--- src/rtl/regfile_writeback.sv ---
// Register-file write front end: arbitrates ALU and load results into a
// registered write port and tracks outstanding load destinations.
module regfile_writeback #(
    parameter int unsigned STARVE_LIMIT = 4,
    parameter int unsigned STREAK_W     = 4
) (
    input  logic        clk,
    input  logic        rst_n,
    input  logic        alu_valid,
    output logic        alu_ready,
    input  logic [4:0]  alu_rd,
    input  logic [31:0] alu_data,
    input  logic        load_valid,
    output logic        load_ready,
    input  logic [4:0]  load_rd,
    input  logic [31:0] load_data,
    input  logic        ld_issue_valid,
    input  logic [4:0]  ld_issue_rd,
    output logic [4:0]  write_select,
    output logic [31:0] write,
    output logic [31:0] pending
);

    localparam logic [STREAK_W-1:0] LIMIT = STREAK_W'(STARVE_LIMIT);

    logic [STREAK_W-1:0] streak;
    logic [STREAK_W-1:0] streak_nxt;
    logic                force_alu;
    logic                alu_xfer;
    logic                load_xfer;
    logic [4:0]          sel_nxt;
    logic [31:0]         data_nxt;
    logic [31:0]         pending_nxt;

    // Readies are gated by rst_n so nothing is accepted while reset is held.
    always_comb begin
        force_alu  = alu_valid && (streak >= LIMIT);
        load_ready = rst_n && !force_alu;
        alu_ready  = rst_n && !(load_valid && !force_alu);
        alu_xfer   = alu_valid && alu_ready;
        load_xfer  = load_valid && load_ready;
    end

    always_comb begin
        streak_nxt = streak;
        if (!alu_valid || alu_xfer) begin
            streak_nxt = '0;
        end else if (load_xfer && (streak < LIMIT)) begin
            streak_nxt = streak + STREAK_W'(1);
        end
    end

    always_comb begin
        sel_nxt  = '0;
        data_nxt = '0;
        if (alu_xfer && (alu_rd != 5'd0)) begin
            sel_nxt  = alu_rd;
            data_nxt = alu_data;
        end else if (load_xfer && (load_rd != 5'd0)) begin
            sel_nxt  = load_rd;
            data_nxt = load_data;
        end
    end

    // Clear before set so a same-cycle reissue keeps the register pending.
    always_comb begin
        pending_nxt = pending;
        if (load_xfer && (load_rd != 5'd0)) begin
            pending_nxt[load_rd] = 1'b0;
        end
        if (ld_issue_valid && (ld_issue_rd != 5'd0)) begin
            pending_nxt[ld_issue_rd] = 1'b1;
        end
        pending_nxt[0] = 1'b0;
    end

    always_ff @(posedge clk or negedge rst_n) begin
        if (!rst_n) begin
            streak       <= '0;
            write_select <= '0;
            write        <= '0;
            pending      <= '0;
        end else begin
            streak       <= streak_nxt;
            write_select <= sel_nxt;
            write        <= data_nxt;
            pending      <= pending_nxt;
        end
    end

    a_one_grant: assert property (@(posedge clk) disable iff (!rst_n)
        !(alu_xfer && load_xfer));

endmodule

--- config.mk ---
export PLATFORM = asap7
export DESIGN_NAME = regfile_writeback
export DESIGN_NICKNAME = d
export VERILOG_FILES = /design/src/rtl/regfile_writeback.sv
export SDC_FILE = /design/constraint.sdc
export NUM_CORES = 1
export LEC_CHECK = 0
export BUFFER_PORTS_ARGS = -buffer_cell BUFx3_ASAP7_75t_R
export CORE_ASPECT_RATIO = 1.1
export CORE_MARGIN = 1.5
export CORE_UTILIZATION = 50
export CORNER = TC
export DETAILED_ROUTE_END_ITERATION = 16
export PLACE_DENSITY = 0.82
export SLEW_MARGIN = 20
export SYNTH_ARGS = -nofsm -noshare
export SYNTH_HDL_FRONTEND = slang
export SYNTH_SLANG_ARGS = --single-unit
--- constraint.sdc ---
# times in ps, capacitances in fF
create_clock -name clk -period 238 [get_ports clk]
set_input_delay 35.7 -clock clk [delete_from_list [all_inputs] [get_ports clk]]
set_output_delay 35.7 -clock clk [all_outputs]
set_load 2 [all_outputs]
==> summary.txt, run 1 <==
Outcome
  • Status: finished, violations left
  • Failing checks: setup timing

Final layout
  • Area taken by multi-input logic gates: 16.9 sq um
  • Layout Utilization: 79.1%
  • Storage cell area: 27.3 sq um
  • Area Growth Syn to Fin: 55.1%
  • Share of cells above drive strength 1: 45.0%
  • N_diodes: 0
  • Final #Nets: 745
  • Fill count: 410
  • Post-Layout Inst Area: 76.3 sq um

Detailed routing
  • Drt drc: 0
  • M3 routed WL: 809 um
  • DR WL M4: 310 um
  • Vias: 4877
  • WL/cell: 2.25 um
  • Wl on M2: 474 um
  • Drt first-iter violations: 191
  • Aggregate routed wire length: 1670 um
  • Detail Route Antenna Nets: 0
  • Drt first pass iters: 4
  • Routed vias/inst: 6.58

Setup path
  • Critical path endpoint category: output port
  • CP max stage delay: 68 ps
  • R2R cell count: 5
  • Reg2reg setup slack: -6 ps
  • WP data arrival: 213 ps
  • Startpoint Class: register
  • Worst-path cell chain: AND2x4 -> OA21x2 -> NOR2x1 -> BUFx3
  • Crit. Startpoint: streak[2]
  • Worst-path fanout max: 3
  • Reg2reg start: streak[2]
  • Crit Path Category: register to output port
  • Slowest cell on the critical path: DFFASRHQNx1
  • Critical Path RT: 202 ps

Floorplanning
  • Core area: 96.4 sq um
  • # IOs: 155
  • Die Footprint: 167 sq um
  • Site Rows: 38
  • Starting Density: 51.0%
  • Die H: 13.4 um
  • Die width: 12.5 um

STA
  • Slew headroom: 47.7%
  • Post-Route Setup TNS: -86.1 ps
  • Slew @ Worst Pin: 167 ps
  • Final WS setup: -10.3 ps
  • Post-route clock period utilization: 104%
  • RSZ-0062 raised after global routing: true
  • Clock skew: 4.78 ps
  • Slew Viols, Final: 0
  • Crit path time final: 248 ps
  • Final Hold Viols: 0
  • Fmax: 4.03 GHz
  • Final setup fails: 18

Flow run
  • Max Cap Viol: 0

Clock tree
  • Worst-Skew Late Latency: 63 ps
  • Clock buffer depth: 2
  • Num CTS Buffers: 9
  • Clk pin slew, worst setup/hold paths: 35 ps
  • TritonCTS Sinks: 72
  • CTS tree: done
  • Cell at the root of the clock tree: BUFx2
  • H-tree levels: 3

Pwr
  • Total power: 0.853 mW
  • Pleak: 57.5 nW
  • Power per Cell Area: 11200 nW/um^2
  • Worst VDD drop: 4.16 mV

Hold path
  • Min-delay src: alu_rd[0]
  • Hold Crit Class: input pin to register
  • Worst hold path depth: 3

Placed design
  • Port Buffers: 153
  • DP HPWL: 1020 um
  • Cell area after placement: 67.1 sq um
  • RD Place Congestion: 0.561
  • Post-Place Worst Slack: 17.8 ps

GRT
  • Global-route wire length before repair: 2290 um
  • GRT Total Usage: 10.8%
  • Vias in the first global route: 4378
  • GRT overflow: 0
  • Largest net degree at the start of global routing: 67

Logic synthesis
  • Ys Warns: 1
  • Post-synth cell types: 28
  • Post-Syn Area: 49.2 sq um
  • Leading register cell type out of synthesis: DFFASRHQNx1
  • Top cell type by total area after synthesis: DFFASRHQNx1
  • Register area share after synthesis: 55.5%
  • Syn Area/Cell: 0.150 sq um
  • FF+latch count, synth: 72
  • Ranking of synthesized cells by area: DFFASRHQNx1 55%, AO32x1 7.6%, INVx1 6.9%
  • Async set-reset flop share out of synthesis: 100%
  • Most frequent cells after synthesis: 78 x INVx1, 72 x DFFASRHQNx1, 32 x AO32x1, 18 x AO21x1, 17 x NAND2x1
  • Area fraction of the dominant cell type after synthesis: 55.5%
  • Post-Synthesis Cells: 329
  • Top-count cell post-synth: INVx1
-- timing repair --
action                     4_1_cts  5_1_grt
cloned                           0        0
setup buffers                    3        0
setup endpoints to repair        2       40
hold endpoints to repair        50       31
pin swaps                        1        1
gates resized for setup          1        0
hold buffers                    80       24
-- cell families after synthesis --
logic type / count (synthesis) / synth area share (%)
XOR/XNOR: 1 / 0.326
AO/OA/AOI/OAI: 84 / 19.6
AND/OR/NAND/NOR: 75 / 14.5
buffers and inverters: 95 / 9.96
flip-flops: 72 / 55.5
other: 2 / 0.178
-- metrics by stage --
step / std cells / hold slack, ps
3_3_place_gp: 619 / 31.9
6_report: 741 / 1.79
2_1_floorplan: 400 / 14.5
3_5_place_dp: 619 / 32.0
4_1_cts: 717 / 0.734
5_1_grt: 741 / -2.37
-- power by group --
part	total [mW]	internal [mW]	switching (mW)
registers	0.365	0.337	0.0288
logic	0.289	0.151	0.138
clock network	0.198	0.0820	0.116
-- worst paths after layout --
path	endpoint
setup reg to reg	write[25]
max in group asynchronous	streak[3]
hold reg to reg	pending[9]
hold / removal	write_select[0]
setup / recovery	alu_ready
min in group asynchronous	pending[20]
-- per-layer routing --
metal  track usage [%]  share of wire (%)
M6                   0                  0
M2                23.9                 28
M7                   0                  0
M5                3.61                4.4
M3                22.1                 48
M4                3.52                 19
-- critical path, delay by kind of cell (launching register included) --
kind | cells | cell delay, ps
AO/OA/AOI/OAI | 1 | 24
flip-flops | 1 | 68
buffers and inverters | 1 | 19
AND/OR/NAND/NOR | 2 | 37
-- area by class of cell --
class	instances	area share [%]
tap	76	2.91
sequential	72	35.8
tie	73	4.19
multi-input combinational	160	22.2
timing repair buffer	267	28.8
inverter	78	4.47
clock buffer	15	1.70
-- registers in the layout, indices dropped and copies added, names as in the netlist --
signal	cells
write	32
pending	31
write_select	5
streak	4
-- cell usage in the layout (no fill, tap or decap) --
| master | instances |
|---|---|
| OR3x1 | 11 |
| DFFASRHQNx1 | 72 |
| OAI22x1 | 12 |
| OR2x2 | 5 |
| AND2x4 | 2 |
| OA21x2 | 5 |
| AND3x4 | 1 |
| OR4x1 | 5 |
| XNOR2x2 | 1 |
| NAND2x1 | 17 |
| OA211x2 | 1 |
| TIELOx1 | 1 |
| OR5x1 | 2 |
| AO22x1 | 5 |
| AND4x1 | 9 |
| NOR3x1 | 1 |
| TIEHIx1 | 72 |
| BUFx8 | 2 |
| BUFx6f | 2 |
| INVx1 | 78 |
| AO32x1 | 32 |
| OAI21x1 | 10 |
| AOI21x1 | 1 |
| AND2x2 | 2 |
| AO21x1 | 18 |
| AND3x1 | 15 |
| NOR2x1 | 5 |
| BUFx2 | 117 |
| BUFx3 | 161 |
(Power assumes the default switching activity.)
==> inputs of run 2 (changes only) <==
Settings changed: CAP_MARGIN set to 10, CORE_ASPECT_RATIO 1.1 to 0.8.
==> summary.txt, run 2 (same netlist as run 1, synthesis figures left out) <==
Final layout
  • Largest regs: write x32, pending x31, write_select x5
  • Final #Nets: 720
  • Share of cells above drive strength 1: 42.8%
  • Area taken by multi-input logic gates: 16.9 sq um
  • Layout Utilization: 78.0%
  • Top reg by flops: write
  • N_diodes: 0
  • Most frequent cells in the layout: 163 x BUFx3, 78 x INVx1, 76 x BUFx2, 72 x DFFASRHQNx1, 72 x TIEHIx1
  • Post-Layout Inst Area: 74.6 sq um
  • Fill count: 460
  • Commonest non-fill, non-tap cell in the layout: BUFx3
  • Non-Filler Instances: 704
  • Max reg flops: 32
  • Storage cell area: 27.3 sq um
  • Area Growth Syn to Fin: 51.6%

STA
  • RSZ-0062 raised after global routing: true
  • Post-Route Setup TNS: -11.7 ps
  • Post-route clock period utilization: 104%
  • Final setup fails: 3
  • Slew headroom: 57.2%
  • Slew Viols, Final: 0
  • Clock skew: 3.46 ps
  • Final Hold Viols: 0
  • Final WS setup: -10.7 ps
  • Fmax: 4.02 GHz
  • Crit path time final: 249 ps
  • Slew @ Worst Pin: 137 ps
  • Worst hold slack: 1.67 ps

Pwr
  • Power per Cell Area: 11900 nW/um^2
  • Pleak: 56.9 nW
  • Total power: 0.885 mW
  • Worst VDD drop: 4.69 mV

Floorplanning
  • Site Rows: 32
  • Starting Density: 51.4%
  • Die H: 11.9 um
  • # IOs: 155
  • Die Footprint: 167 sq um
  • Core area: 95.6 sq um
  • Die width: 14.1 um

Setup path
  • WP data arrival: 213 ps
  • Startpoint Class: register
  • Critical Path RT: 202 ps
  • Worst-path fanout max: 4
  • Critical path endpoint category: output port
  • Crit Path Category: register to output port

Detailed routing
  • Drt first pass iters: 4
  • Drt drc: 0
  • Vias: 4669
  • M3 routed WL: 763 um
  • Wl on M2: 416 um
  • Detail Route Antenna Nets: 0
  • DR WL M4: 189 um
  • Drt first-iter violations: 88
  • Routed vias/inst: 6.63
  • Aggregate routed wire length: 1500 um
  • WL/cell: 2.13 um

Clock tree
  • Clock buffer depth: 2
  • Clk pin slew, worst setup/hold paths: 23 ps
  • CTS tree: done
  • Num CTS Buffers: 9
  • Worst-Skew Late Latency: 62 ps
  • TritonCTS Sinks: 72
  • Cell at the root of the clock tree: BUFx4
  • H-tree levels: 3

Hold path
  • Hold Crit Class: input pin to register

Placed design
  • DP HPWL: 1030 um
  • Post-Place Worst Slack: 12.1 ps
  • Post-Place Cells: 608
  • RD Place Congestion: 0.559
  • Port Buffers: 153
  • Cell area after placement: 66.9 sq um

Outcome
  • Failing checks: setup timing
  • Status: finished, violations left

GRT
  • GRT Total Usage: 10.8%
  • Global-route wire length before repair: 2250 um
  • Largest net degree at the start of global routing: 65
  • GRT overflow: 0
  • Vias in the first global route: 4405

Flow run
  • Max Cap Viol: 0
run 2: routing by layer:
layer  share of wire (%)  up-vias  GRT usage (%)
M7                     0        -              0
M6                     0        0              0
M5                   8.6        0           5.72
M4                    13      127           3.01
M3                    51      471           23.0
M2                    28     2410           20.9
M1                     -     1661              -
run 2: power by group:
| group | total (mW) | internal (mW) | switching [mW] |
|---|---|---|---|
| logic | 0.279 | 0.146 | 0.133 |
| clock network | 0.241 | 0.111 | 0.130 |
| registers | 0.365 | 0.337 | 0.0280 |
run 2: area by class of cell:
class | count | share of cell area (%)
Timing Repair Buffer | 242 | 27.1
Multi-Input combinational cell | 160 | 22.7
Sequential cell | 72 | 36.6
Clock buffer | 11 | 1.78
Clock inverter | 4 | 0.430
Inverter | 78 | 4.58
Tap cell | 64 | 2.50
Tie cell | 73 | 4.28
run 2: repair_timing:
item                                    4_1_cts  5_1_grt
endpoints found under the hold margin        45        2
gates resized for setup                       0        1
cloned                                        0        0
pin swaps                                     1        1
endpoints found under the setup margin        2       36
setup buffers                                 4        1
hold buffers                                 74        2
run 2: worst max-delay path, cell delays in order, from the launching register on:
cell	delay (ps)
DFFASRHQNx1	67
AND2x4	29
OA21x2	25
NOR2x1	10
BUFx3	19
run 2: final timing paths:
kind                       depth (start not counted)     endpoint  slack (ps)      startpoint
max                                                4    alu_ready         -11       streak[3]
max reg2reg                                        5    write[17]          -1       streak[3]
min                                                3   pending[4]           2  ld_issue_rd[3]
max in group asynchronous                          3    write[18]         183           rst_n
min in group asynchronous                          3  pending[16]           2           rst_n
min reg2reg                                        1  pending[14]          57     pending[14]
